**src/rtl/aes128_sched_if.sv**
```systemverilog
// Requester-side and core-side bundle of the AES-128 scheduler.
// The slave view belongs to the scheduler; the master view is the surrounding logic.
interface aes128_sched_if #(
  parameter int NREQ = 2
);
  localparam int GW = $clog2(NREQ);

  logic [NREQ-1:0]        req_valid;
  logic [NREQ-1:0]        req_ready;
  logic [NREQ-1:0][127:0] req_key;
  logic [NREQ-1:0][127:0] req_block;
  logic [NREQ-1:0]        req_decrypt;
  logic [NREQ-1:0]        rsp_valid;
  logic [NREQ-1:0]        rsp_ready;
  logic [127:0]           rsp_data;
  logic                   rsp_err;
  logic                   core_start;
  logic [127:0]           core_key;
  logic [127:0]           core_block;
  logic                   core_decrypt;
  logic                   core_done;
  logic [127:0]           core_result;
  logic                   busy;
  logic [GW-1:0]          grant_id;

  modport slave (
    input  req_valid, req_key, req_block, req_decrypt, rsp_ready, core_done, core_result,
    output req_ready, rsp_valid, rsp_data, rsp_err, core_start, core_key, core_block,
           core_decrypt, busy, grant_id
  );

  modport master (
    output req_valid, req_key, req_block, req_decrypt, rsp_ready, core_done, core_result,
    input  req_ready, rsp_valid, rsp_data, rsp_err, core_start, core_key, core_block,
           core_decrypt, busy, grant_id
  );
endinterface

```
**src/rtl/aes128_sched.sv**
```systemverilog
// Round-robin arbiter sharing one AES-128 core among NREQ requesters,
// with a start pulse, optional done watchdog and per-requester response return.
module aes128_sched #(
  parameter int NREQ    = 2,
  parameter int TIMEOUT = 64
) (
  input logic           wb_clk_i,
  input logic           wb_rst_i,
  aes128_sched_if.slave bus
);
  localparam int GW = $clog2(NREQ);
  localparam int CW = (TIMEOUT > 0) ? $clog2(TIMEOUT + 1) : 1;
  localparam logic [NREQ-1:0] ONE = {{(NREQ-1){1'b0}}, 1'b1};

  typedef enum logic [1:0] {IDLE, START, WAIT, RESP} state_t;

  state_t          state, state_nxt;
  logic [GW-1:0]   rr_ptr, win, idx, grant_id;
  logic            win_vld, timeout_hit, rsp_hs;
  logic [CW-1:0]   cnt;
  logic [127:0]    key_q, block_q, data_q;
  logic            dec_q, err_q;

  // first valid requester at or after rr_ptr, wrapping
  always_comb begin
    win     = '0;
    idx     = '0;
    win_vld = 1'b0;
    for (int k = 0; k < NREQ; k++) begin
      idx = GW'((int'(rr_ptr) + k) % NREQ);
      if (!win_vld && bus.req_valid[idx]) begin
        win_vld = 1'b1;
        win     = idx;
      end
    end
  end

  // counter value after this WAIT cycle would be TIMEOUT-1
  assign timeout_hit = (TIMEOUT != 0) && (int'(cnt) + 1 >= TIMEOUT - 1);
  assign rsp_hs      = bus.rsp_ready[grant_id];

  always_ff @(posedge wb_clk_i) begin
    if (wb_rst_i) state <= IDLE;
    else          state <= state_nxt;
  end

  always_comb begin
    state_nxt = state;
    case (state)
      IDLE:    if (win_vld) state_nxt = START;
      START:   state_nxt = WAIT;
      WAIT:    if (bus.core_done || timeout_hit) state_nxt = RESP;
      RESP:    if (rsp_hs) state_nxt = IDLE;
      default: state_nxt = IDLE;
    endcase
  end

  always_comb begin
    bus.req_ready  = '0;
    bus.rsp_valid  = '0;
    if (state == IDLE && win_vld) bus.req_ready = ONE << win;
    if (state == RESP)            bus.rsp_valid = ONE << grant_id;
    bus.core_start = (state == START);
    bus.busy       = (state != IDLE);
  end

  always_ff @(posedge wb_clk_i) begin
    if (wb_rst_i) begin
      key_q    <= '0;
      block_q  <= '0;
      dec_q    <= 1'b0;
      grant_id <= '0;
      rr_ptr   <= '0;
      data_q   <= '0;
      err_q    <= 1'b0;
      cnt      <= '0;
    end else begin
      case (state)
        IDLE: if (win_vld) begin
          key_q    <= bus.req_key[win];
          block_q  <= bus.req_block[win];
          dec_q    <= bus.req_decrypt[win];
          grant_id <= win;
        end
        START: cnt <= '0;
        WAIT: begin
          if (cnt != {CW{1'b1}}) cnt <= cnt + 1'b1;
          // a done in the expiry cycle still delivers the real result
          if (bus.core_done) begin
            data_q <= bus.core_result;
            err_q  <= 1'b0;
          end else if (timeout_hit) begin
            data_q <= '0;
            err_q  <= 1'b1;
          end
        end
        RESP: if (rsp_hs)
          rr_ptr <= (int'(grant_id) == NREQ - 1) ? '0 : grant_id + 1'b1;
        default: ;
      endcase
    end
  end

  assign bus.core_key     = key_q;
  assign bus.core_block   = block_q;
  assign bus.core_decrypt = dec_q;
  assign bus.rsp_data     = data_q;
  assign bus.rsp_err      = err_q;
  assign bus.grant_id     = grant_id;
endmodule

```
**src/flat_wrapper.sv**
```systemverilog
// flat-port wrapper written by rule: the top's interface ports become plain ports
module aes128_sched_flat 
#(
  parameter int NREQ    = 2,
  parameter int TIMEOUT = 64
)
  (wb_clk_i, wb_rst_i, bus_req_valid, bus_req_key, bus_req_block, bus_req_decrypt, bus_rsp_ready, bus_core_done, bus_core_result, bus_req_ready, bus_rsp_valid, bus_rsp_data, bus_rsp_err, bus_core_start, bus_core_key, bus_core_block, bus_core_decrypt, bus_busy, bus_grant_id);
  aes128_sched_if #(.NREQ(NREQ)) bus_i ();
  input logic wb_clk_i;
  input logic wb_rst_i;
  input wire logic [$bits(bus_i.req_valid)-1:0] bus_req_valid;
  input wire logic [$bits(bus_i.req_key)-1:0] bus_req_key;
  input wire logic [$bits(bus_i.req_block)-1:0] bus_req_block;
  input wire logic [$bits(bus_i.req_decrypt)-1:0] bus_req_decrypt;
  input wire logic [$bits(bus_i.rsp_ready)-1:0] bus_rsp_ready;
  input wire logic [$bits(bus_i.core_done)-1:0] bus_core_done;
  input wire logic [$bits(bus_i.core_result)-1:0] bus_core_result;
  output wire logic [$bits(bus_i.req_ready)-1:0] bus_req_ready;
  output wire logic [$bits(bus_i.rsp_valid)-1:0] bus_rsp_valid;
  output wire logic [$bits(bus_i.rsp_data)-1:0] bus_rsp_data;
  output wire logic [$bits(bus_i.rsp_err)-1:0] bus_rsp_err;
  output wire logic [$bits(bus_i.core_start)-1:0] bus_core_start;
  output wire logic [$bits(bus_i.core_key)-1:0] bus_core_key;
  output wire logic [$bits(bus_i.core_block)-1:0] bus_core_block;
  output wire logic [$bits(bus_i.core_decrypt)-1:0] bus_core_decrypt;
  output wire logic [$bits(bus_i.busy)-1:0] bus_busy;
  output wire logic [$bits(bus_i.grant_id)-1:0] bus_grant_id;
  assign bus_i.req_valid = bus_req_valid;
  assign bus_i.req_key = bus_req_key;
  assign bus_i.req_block = bus_req_block;
  assign bus_i.req_decrypt = bus_req_decrypt;
  assign bus_i.rsp_ready = bus_rsp_ready;
  assign bus_i.core_done = bus_core_done;
  assign bus_i.core_result = bus_core_result;
  assign bus_req_ready = bus_i.req_ready;
  assign bus_rsp_valid = bus_i.rsp_valid;
  assign bus_rsp_data = bus_i.rsp_data;
  assign bus_rsp_err = bus_i.rsp_err;
  assign bus_core_start = bus_i.core_start;
  assign bus_core_key = bus_i.core_key;
  assign bus_core_block = bus_i.core_block;
  assign bus_core_decrypt = bus_i.core_decrypt;
  assign bus_busy = bus_i.busy;
  assign bus_grant_id = bus_i.grant_id;
  aes128_sched #(.NREQ(NREQ), .TIMEOUT(TIMEOUT)) u_core (.wb_clk_i(wb_clk_i), .wb_rst_i(wb_rst_i), .bus(bus_i));
endmodule
```
**config.mk**
```make
export PLATFORM = asap7
export DESIGN_NAME = aes128_sched_flat
export DESIGN_NICKNAME = d
export VERILOG_FILES = /design/src/rtl/aes128_sched_if.sv /design/src/rtl/aes128_sched.sv /design/src/flat_wrapper.sv
export SDC_FILE = /design/constraint.sdc
export NUM_CORES = 1
export LEC_CHECK = 0
export BUFFER_PORTS_ARGS = -buffer_cell BUFx4_ASAP7_75t_R
export CORE_AREA = 0.5 0.5 35.5 35.7
export CORNER = BC
export DETAILED_ROUTE_END_ITERATION = 12
export DIE_AREA = 0 0 36 36.2
export PLACE_DENSITY = 0.51
export SYNTH_ARGS = -nofsm -noshare
export SYNTH_HDL_FRONTEND = slang
export SYNTH_SLANG_ARGS = --single-unit
```
**constraint.sdc**
```tcl
# times in ps, capacitances in fF
create_clock -name wb_clk_i -period 250 [get_ports wb_clk_i]
set_clock_uncertainty 20 [all_clocks]
set_input_delay 37.5 -clock wb_clk_i [delete_from_list [all_inputs] [get_ports wb_clk_i]]
set_output_delay 37.5 -clock wb_clk_i [all_outputs]
set_load 2 [all_outputs]
```
==> flow_metrics.env, run 1 <==
export IMPL_cts_root_buf="BUFx8"
export IMPL_min_path_type="input pin to register"
export IMPL_critPathCaptureType="output pin"
export IMPL_peakVddDrop_mv=6.44
export IMPL_swShare_pct=28.7
export IMPL_netlist_instances=1940
export IMPL_critPathMaxStageDelay_ps=41
export IMPL_grt_max_degree=77
export IMPL_crit_type="register to output pin"
export IMPL_post_dp_hpwl_microns=8210
export IMPL_wire_per_inst_microns=2.53
export IMPL_maxSlewHeadroom_pct=46.4
export IMPL_p_per_area_nw_per_um2=15800
export IMPL_grt_pass1_vias=24675
export IMPL_fp_dieW_microns=36
export IMPL_p_clk_share_pct=26.6
export IMPL_synth_top_area_cell="DFFHQNx1"
export IMPL_antenna_left=0
export IMPL_syn_area_sq_um=250
export IMPL_place_congestion=0.599
export IMPL_p_comb_share_pct=35.8
export IMPL_r2r_end="u_core.bus.rsp_data[87]"
export IMPL_startpoint_type="register"
export IMPL_start_util_pct=20.4
export IMPL_layout_cells_non_filler=4735
export IMPL_r2r_cells=6
export IMPL_critical_path_slowest_cell="DFFHQNx1"
export IMPL_intPower_uw=5440
export IMPL_cts_tree="done"
export IMPL_fin_area_sq_um=482
export IMPL_h_tree_depth=1
export IMPL_yosysTopAreaCellShare_pct=46.4
export IMPL_status="finished, violations left"
export IMPL_ios=1042
export IMPL_grt_pass1_wl_microns=15500
export IMPL_avgSynthCellArea_sq_um=0.129
export IMPL_cap_violations=0
export IMPL_numCtsBuffers=24
export IMPL_areaGrowthSynthToFinish_pct=93.1
export IMPL_vias=30817
export IMPL_critical_path_arrival_ps=197
export IMPL_yosys_register_bits=397
export IMPL_path_cells="AND2x4 > OA211x2 > BUFx6f > BUFx6f"
export IMPL_placed_area_sq_um=357
export IMPL_first_pass_iters=5
export IMPL_maxSlewViolCount=0
export IMPL_whs_path_depth=3
export IMPL_ys_warn_count=1
export IMPL_finalHoldViolCount=178
export IMPL_setup_violations=14
export IMPL_route_m4_wl_microns=1720
export IMPL_layout_common_cells="1450 x BUFx2, 1045 x BUFx4, 397 x DFFHQNx1"
export IMPL_ys_seq_area_share_pct=46.4
export IMPL_vias_per_cell=6.51
export IMPL_final_common_cell="BUFx2"
export IMPL_cp_top_family="flip-flops"
export IMPL_n_fill_cell=5716
export IMPL_place_inst=3194
export IMPL_ys_async_sr_fraction_pct=0
export IMPL_critical_path_required_ps=193
export IMPL_core_sq_um=1230
export IMPL_clkSlewWorstSetupHoldPaths_ps=15
export IMPL_die_y_microns=36.2
export IMPL_drc_errors=0
export IMPL_cts_sinks=397
export IMPL_post_route_util_pct=39.3
export IMPL_seq_power_share_pct=37.7
export IMPL_path_buf_inv=2
export IMPL_holdPathEnd="u_core.bus.core_block[5]"
export IMPL_gr_total_overflow=0
export IMPL_gr_usage_all_layers_pct=9.79
export IMPL_synthFlopType="DFFHQNx1"
export IMPL_postSynthNetCount=2589
export IMPL_ys_types=25
export IMPL_finalCritPeriodShare_pct=102
export IMPL_ys_top_cells_by_area="DFFHQNx1 46%, AO32x1 18%, OA21x2 11%, NOR2x1 9.1%, INVx1 7.0%"
export IMPL_p_sw_uw=2190
export IMPL_fin_ws_ps=-4.82
export IMPL_holdWs_ps=-25.6
export IMPL_violations="hold timing, setup timing"
export IMPL_timing_fmax_mhz=3920
export IMPL_drt_total_wl_microns=12000
export IMPL_min_from="bus_req_block[5]"
export IMPL_wl_m2_microns=4240
export IMPL_n_antenna_cell=0
export IMPL_clockBufferDepth=3
export IMPL_insertion_delay_ps=74
export IMPL_num_rows=130
export IMPL_r2r_slack_ps=-3
export IMPL_leakagePower_uw=0.310
export IMPL_m3_length_microns=5280
export IMPL_rsz0062_at_grt="true"
export IMPL_drive_gt1_share_pct=66.8
export IMPL_portBuffers=1041
export IMPL_drtIter0Drc=543
export IMPL_cp_max_fo=5
export IMPL_tightest_slew_ps=171
export IMPL_pre_cts_slack_ps=5.21
export IMPL_regToRegStartpoint="u_core.cnt[4]"
export IMPL_nets=5041
export IMPL_die_area_sq_um=1300
export IMPL_layout_min_cycle_time_ps=255
export IMPL_cpMostUsedCell="BUFx6f"
## state kept, by name (all words and copies together), names as in the netlist
name / flops
u_core.bus.core_decrypt: 1
u_core.cnt: 7
u_core.bus.core_block: 128
u_core.state: 2
u_core.bus.core_key: 128
u_core.bus.grant_id: 1
u_core.rr_ptr: 1
u_core.bus.rsp_err: 1
u_core.bus.rsp_data: 128
## metrics by stage
stage | power [uW] | setup TNS (ps)
finish | 7630 | -32.9
global route | 7830 | -57.8
floorplan | 4090 | 0
CTS | 7250 | -437
global placement | 4980 | 0
detailed placement | 4970 | 0
## synthesized netlist by cell type (2+ instances only)
master    number
OA211x2        6
BUFx3          2
INVx1        398
BUFx12f        2
AND2x2         7
OR4x1          3
AO21x1         5
BUFx2        150
AOI211x1       3
BUFx6f        36
OA21x2       264
AOI21x1        3
NAND2x1        2
DFFHQNx1     397
AND3x1         3
AO32x1       385
NOR3x1         2
NOR2x1       261
OR3x1          2
OAI21x1        4
## worst reg2reg max path, stage delays in order, from the launching register on
cell      delay [ps]
DFFHQNx1          43
OR4x1             36
OA211x2           29
OA21x2            26
BUFx6f            20
AO32x1            58
BUFx2             14
## power by group through the flow
stage / logic, uW / clock network (uW) / registers [uW]
final: 2730 / 2030 / 2870
after global routing: 2820 / 2120 / 2880
after CTS: 2310 / 2060 / 2870
after detailed placement: 2020 / 0 / 2950
after global placement: 2030 / 0 / 2950
after floorplan: 1160 / 0 / 2930
## metal layers
layer	vias to the layer above	GRT usage, %
M5	10	4.07
M2	15972	21.2
M1	11618	-
M3	2533	17.1
M6	10	0.245
M4	674	6.04
M7	-	0
## cell families after synthesis
group / share of synthesized area, %
compound gates: 29.8
xor+xnor: 0.128
buf+inv: 13.7
simple gates: 10.0
flops: 46.4
## what timing repair did
action | 4_1_cts | 5_1_grt
setup endpoints to repair | 6 | 195
hold endpoints to repair | 391 | 388
pin swaps | 31 | 7
setup buffers | 15 | 23
gates resized for setup | 27 | 75
hold buffers | 653 | 790
gates cloned | 7 | 16
## worst max path at each step
stage                startpoint                        to  slack [ps]  cells after the start
5_1_grt         u_core.state[1]          bus_req_ready[1]         -15                      4
2_1_floorplan     u_core.cnt[5]   u_core.bus.rsp_data[10]          38                      6
4_1_cts         u_core.state[0]          bus_req_ready[1]         -12                      4
6_report        u_core.state[1]          bus_req_ready[1]          -5                      4
3_3_place_gp   bus_req_valid[0]  u_core.bus.core_key[125]           6                      8
3_5_place_dp   bus_req_valid[0]  u_core.bus.core_key[126]           5                      8
## cell type report
| class | count | area [sq um] | area share [%] |
|---|---|---|---|
| Multi-Input combinational cell | 955 | 99.9 | 20.7 |
| Timing Repair Buffer | 2616 | 230 | 47.6 |
| Sequential cell | 397 | 116 | 24.0 |
| Tap cell | 326 | 9.51 | 1.97 |
| Clock inverter | 5 | 0.467 | 0.0967 |
| Inverter | 398 | 17.5 | 3.63 |
| Clock buffer | 38 | 9.58 | 1.99 |
(Power assumes the default switching activity.)
==> run 2: changes to the inputs <==
--- a/config.mk
+++ b/config.mk
@@ -10,6 +10,7 @@
 export CORNER = BC
 export DETAILED_ROUTE_END_ITERATION = 12
 export DIE_AREA = 0 0 36 36.2
+export MAX_ROUTING_LAYER = M5
 export PLACE_DENSITY = 0.51
 export SYNTH_ARGS = -nofsm -noshare
 export SYNTH_HDL_FRONTEND = slang
==> flow_metrics.env, run 2 (synthesis gave the netlist of run 1 again) <==
export IMPL_violations="hold timing, setup timing"
export IMPL_layout_common_cells="1439 x BUFx2, 1040 x BUFx4, 397 x DFFHQNx1"
export IMPL_first_pass_iters=4
export IMPL_h_tree_depth=1
export IMPL_layout_min_cycle_time_ps=265
export IMPL_place_congestion=0.654
export IMPL_timing_fmax_mhz=3780
export IMPL_min_from="bus_req_key[16]"
export IMPL_core_sq_um=1230
export IMPL_numCtsBuffers=23
export IMPL_maxSlewViolCount=0
export IMPL_portBuffers=1041
export IMPL_status="finished, violations left"
export IMPL_drtIter0Drc=648
export IMPL_leakagePower_uw=0.306
export IMPL_crit_type="register to register"
export IMPL_fin_area_sq_um=479
export IMPL_post_dp_hpwl_microns=8360
export IMPL_p_clk_share_pct=26.3
export IMPL_drive_gt1_share_pct=66.6
export IMPL_placed_area_sq_um=358
export IMPL_vias=30554
export IMPL_min_path_type="input pin to register"
export IMPL_n_fill_cell=5701
export IMPL_finalHoldViolCount=194
export IMPL_num_rows=130
export IMPL_cp_max_fo=34
export IMPL_ios=1042
export IMPL_critPathCaptureType="register"
export IMPL_p_comb_share_pct=35.6
export IMPL_whs_path_depth=3
export IMPL_setup_violations=40
export IMPL_n_antenna_cell=0
export IMPL_antenna_left=0
export IMPL_final_common_cell="BUFx2"
export IMPL_fp_dieW_microns=36
export IMPL_nets=5017
export IMPL_fin_ws_ps=-14.5
export IMPL_die_y_microns=36.2
export IMPL_r2r_cells=8
export IMPL_seq_power_share_pct=38.1
export IMPL_insertion_delay_ps=79
export IMPL_post_route_util_pct=39.0
export IMPL_swShare_pct=28.7
export IMPL_r2r_slack_ps=-15
export IMPL_die_area_sq_um=1300
export IMPL_intPower_uw=5370
export IMPL_rsz0062_at_grt="true"
export IMPL_p_per_area_nw_per_um2=15800
export IMPL_wire_per_inst_microns=2.54
export IMPL_holdWs_ps=-24.2
export IMPL_grt_pass1_wl_microns=15600
export IMPL_regToRegStartpoint="u_core.state[1]"
export IMPL_finalCritPeriodShare_pct=106
export IMPL_grt_max_degree=77
export IMPL_p_sw_uw=2170
export IMPL_areaGrowthSynthToFinish_pct=91.7
export IMPL_maxSlewHeadroom_pct=65.3
export IMPL_cts_sinks=397
export IMPL_cts_root_buf="BUFx8"
export IMPL_critical_path_arrival_ps=314
export IMPL_cts_tree="done"
export IMPL_drc_errors=0
export IMPL_clockBufferDepth=3
export IMPL_critical_path_required_ps=299
export IMPL_clkSlewWorstSetupHoldPaths_ps=14
export IMPL_grt_pass1_vias=24824
export IMPL_r2r_end="u_core.bus.core_key[112]"
export IMPL_holdPathEnd="u_core.bus.core_key[16]"
export IMPL_place_inst=3203
export IMPL_layout_cells_non_filler=4707
export IMPL_tightest_slew_ps=111
export IMPL_drt_total_wl_microns=11900
export IMPL_cap_violations=0
export IMPL_vias_per_cell=6.49
export IMPL_start_util_pct=20.4
export IMPL_peakVddDrop_mv=8.64
export IMPL_gr_usage_all_layers_pct=12.7
export IMPL_gr_total_overflow=0
export IMPL_startpoint_type="register"
run 2: timing repair:
action                     in CTS  in global routing
gates cloned                    5                  4
setup endpoints to repair       5                193
hold buffers                  652                786
setup buffers                  14                  7
hold endpoints to repair      392                386
gates resized for setup        19                 55
pin swaps                       3                 18
run 2: critical path: stages, from the launching register on:
cell and delay [ps]:
DFFHQNx1 40, AND2x4 20, OA211x2 30, BUFx3 17, BUFx3 14, BUFx6f 15
BUFx12f 24, AO32x1 32, OA21x2 18
run 2: metal layers:
| metal | routed length (microns) | track usage (%) |
|---|---|---|
| M6 | 0 | - |
| M5 | 732 | 3.82 |
| M4 | 1400 | 4.46 |
| M7 | 0 | - |
| M3 | 5350 | 17.8 |
| M2 | 4440 | 22.1 |
run 2: how the worst max path moves through the flow:
stage                                      endpoint  cells after the start  slack [ps]        startpoint
after floorplan             u_core.bus.rsp_data[10]                      6          38     u_core.cnt[5]
after global placement    u_core.bus.core_block[30]                      8          12  bus_req_valid[0]
after detailed placement  u_core.bus.core_block[30]                      8          12  bus_req_valid[0]
after CTS                          bus_req_ready[1]                      4         -11   u_core.state[0]
after global routing       u_core.bus.core_key[113]                      8         -26   u_core.state[1]
final                      u_core.bus.core_key[112]                      8         -15   u_core.state[1]
run 2: power by group through the flow:
stage	logic (uW)	registers, uW	clock network, uW
finish	2680	2870	1990
global route	2780	2880	2070
CTS	2320	2880	2020
detailed placement	2030	2950	0
global placement	2030	2950	0
floorplan	1160	2930	0
run 2: cell type report:
class	count	area (sq um)	area share (%)
inverters	398	17.5	3.65
multi-input cells	955	100	20.9
clock inverters	5	0.744	0.155
repair buffers	2593	226	47.2
flip-flops and latches	397	116	24.2
well taps	326	9.51	1.99
clock buffers	33	9.17	1.92
run 2: metrics by stage:
stage	setup WS, ps	hold WS (ps)	setup TNS, ps	power [uW]
5_1_grt	-25.9	-28.8	-1113	7730
3_5_place_dp	12.3	23.2	0	4980
4_1_cts	-10.8	-37.8	-33.7	7210
6_report	-14.5	-24.2	-313	7540
3_3_place_gp	12.3	23.0	0	4990
2_1_floorplan	38.4	22.7	0	4090
==> run 3: changes to the inputs <==
--- a/config.mk
+++ b/config.mk
@@ -12,6 +12,7 @@
 export DIE_AREA = 0 0 36 36.2
 export MAX_ROUTING_LAYER = M5
 export PLACE_DENSITY = 0.51
+export SETUP_SLACK_MARGIN = 20.0
 export SYNTH_ARGS = -nofsm -noshare
 export SYNTH_HDL_FRONTEND = slang
 export SYNTH_SLANG_ARGS = --single-unit
==> flow_metrics.env, run 3 (synthesis gave the netlist of run 1 again) <==
export IMPL_tightest_slew_ps=114
export IMPL_grt_use_m2_pct=22.2
export IMPL_grt_max_degree=77
export IMPL_wire_per_inst_microns=2.57
export IMPL_timing_fmax_mhz=3780
export IMPL_vias_per_cell=6.51
export IMPL_grt_pass1_vias=24770
export IMPL_final_common_cell="BUFx2"
export IMPL_vias=31238
export IMPL_finalCritPeriodShare_pct=106
export IMPL_drt_total_wl_microns=12300
export IMPL_placed_area_sq_um=358
export IMPL_gr_usage_all_layers_pct=12.7
export IMPL_holdWs_ps=-25.9
export IMPL_min_path_type="input pin to register"
export IMPL_fp_dieW_microns=36
export IMPL_critPathMaxStageDelay_ps=41
export IMPL_drc_errors=0
export IMPL_peakVddDrop_mv=9.07
export IMPL_ios=1042
export IMPL_layout_min_cycle_time_ps=265
export IMPL_core_sq_um=1230
export IMPL_drtIter0Drc=636
export IMPL_numCtsBuffers=23
export IMPL_maxSlewViolCount=0
export IMPL_cp_max_fo=7
export IMPL_critical_path_required_ps=193
export IMPL_num_rows=130
export IMPL_antenna_left=0
export IMPL_cts_sinks=397
export IMPL_grt_pass1_wl_microns=15600
export IMPL_finalHoldViolCount=195
export IMPL_critical_path_arrival_ps=207
export IMPL_cpMostUsedCell="BUFx6f"
export IMPL_critical_path_slowest_cell="DFFHQNx1"
export IMPL_clockBufferDepth=3
export IMPL_die_area_sq_um=1300
export IMPL_n_antenna_cell=0
export IMPL_gr_total_overflow=0
export IMPL_first_pass_iters=4
export IMPL_post_dp_hpwl_microns=8360
export IMPL_layout_common_cells="1461 x BUFx2, 1039 x BUFx4, 397 x DFFHQNx1"
export IMPL_n_fill_cell=5509
export IMPL_startpoint_type="register"
export IMPL_maxSlewHeadroom_pct=64.4
export IMPL_portBuffers=1041
export IMPL_h_tree_depth=1
export IMPL_path_cells="AND2x4 > OA211x2 > BUFx6f > BUFx12f > BUFx6f"
export IMPL_place_congestion=0.654
export IMPL_place_inst=3203
export IMPL_p_per_area_nw_per_um2=15800
export IMPL_drive_gt1_share_pct=69.3
export IMPL_cap_violations=0
export IMPL_rsz0062_at_grt="true"
export IMPL_die_y_microns=36.2
export IMPL_areaGrowthSynthToFinish_pct=101
export IMPL_clkSlewWorstSetupHoldPaths_ps=16
export IMPL_cts_root_buf="BUFx8"
export IMPL_layout_cells_non_filler=4800
export IMPL_insertion_delay_ps=78
export IMPL_busiest_layer="M2"
export IMPL_violations="hold timing, setup timing"
export IMPL_fin_ws_ps=-14.6
export IMPL_cts_tree="done"
export IMPL_fin_area_sq_um=502
export IMPL_finalSetupTns_ps=-1134
export IMPL_m4_usage_pct=4.31
export IMPL_setup_violations=151
export IMPL_nets=5110
export IMPL_start_util_pct=20.4
export IMPL_status="finished, violations left"
export IMPL_critPathCaptureType="output pin"
export IMPL_leakagePower_uw=0.324
export IMPL_m3_usage_pct=17.8
export IMPL_crit_type="register to output pin"
## run 3: cell count changes in the layout (fill, tap and decap cells not counted), sizes merged
cell	previous run	this run
BUF	2626	2719
## run 3: path summary, 6_finish.rpt
| kind | from | to | slack, ps | cells past startpoint |
|---|---|---|---|---|
| max reg2reg | u_core.state[1] | u_core.bus.core_block[57] | -14 | 11 |
| min reg2reg | u_core.bus.rsp_data[85] | u_core.bus.rsp_data[85] | 23 | 2 |
| min | bus_req_block[26] | u_core.bus.core_block[26] | -26 | 3 |
| max | u_core.state[1] | bus_req_ready[1] | -15 | 5 |
## run 3: report_power, final
group / switching, uW / internal [uW]
Combinational: 1210 / 1850
Clock: 930 / 1060
Sequential: 167 / 2730
Total: 2310 / 5630
## run 3: metrics by stage
stage                     power, uW  util (%)  setup WS (ps)
after floorplan                4090         -           38.4
after global placement         4990      29.2           12.3
after detailed placement       4980      29.2           12.3
after CTS                      7290      34.5          -17.7
after global routing           8130      40.9          -25.7
final                          7940      40.9          -14.6
## run 3: area by class of cell
type,instances,area (sq um),area share [%]
Tap cell,326,9.51,1.89
Clock buffer,33,9.17,1.83
Multi-Input combinational cell,955,105,21.0
Sequential cell,397,116,23.1
Inverter,398,17.6,3.50
Clock inverter,5,0.744,0.148
Timing Repair Buffer,2686,244,48.6
## run 3: routing by layer
metal	vias to the layer above	part of all wire [%]	wire [microns]
M7	-	0	0
M6	0	0	0
M1	11752	-	-
M3	2575	46	5640
M4	685	12	1440
M5	0	5.7	706
M2	16226	37	4540
## run 3: what timing repair did
item,4_1_cts,5_1_grt
hold buffers,658,802
pin swaps,37,142
endpoints found under the setup margin,41,365
endpoints found under the hold margin,392,387
resized for setup,89,250
cloned,11,28
setup buffers,25,35
## run 3: critical path, delay by kind of cell, from the launching register on
family                 cells  cell delay (ps)
buffers and inverters      3               41
flip-flops                 1               41
AO/OA/AOI/OAI              1               28
AND/OR/NAND/NOR            1               18
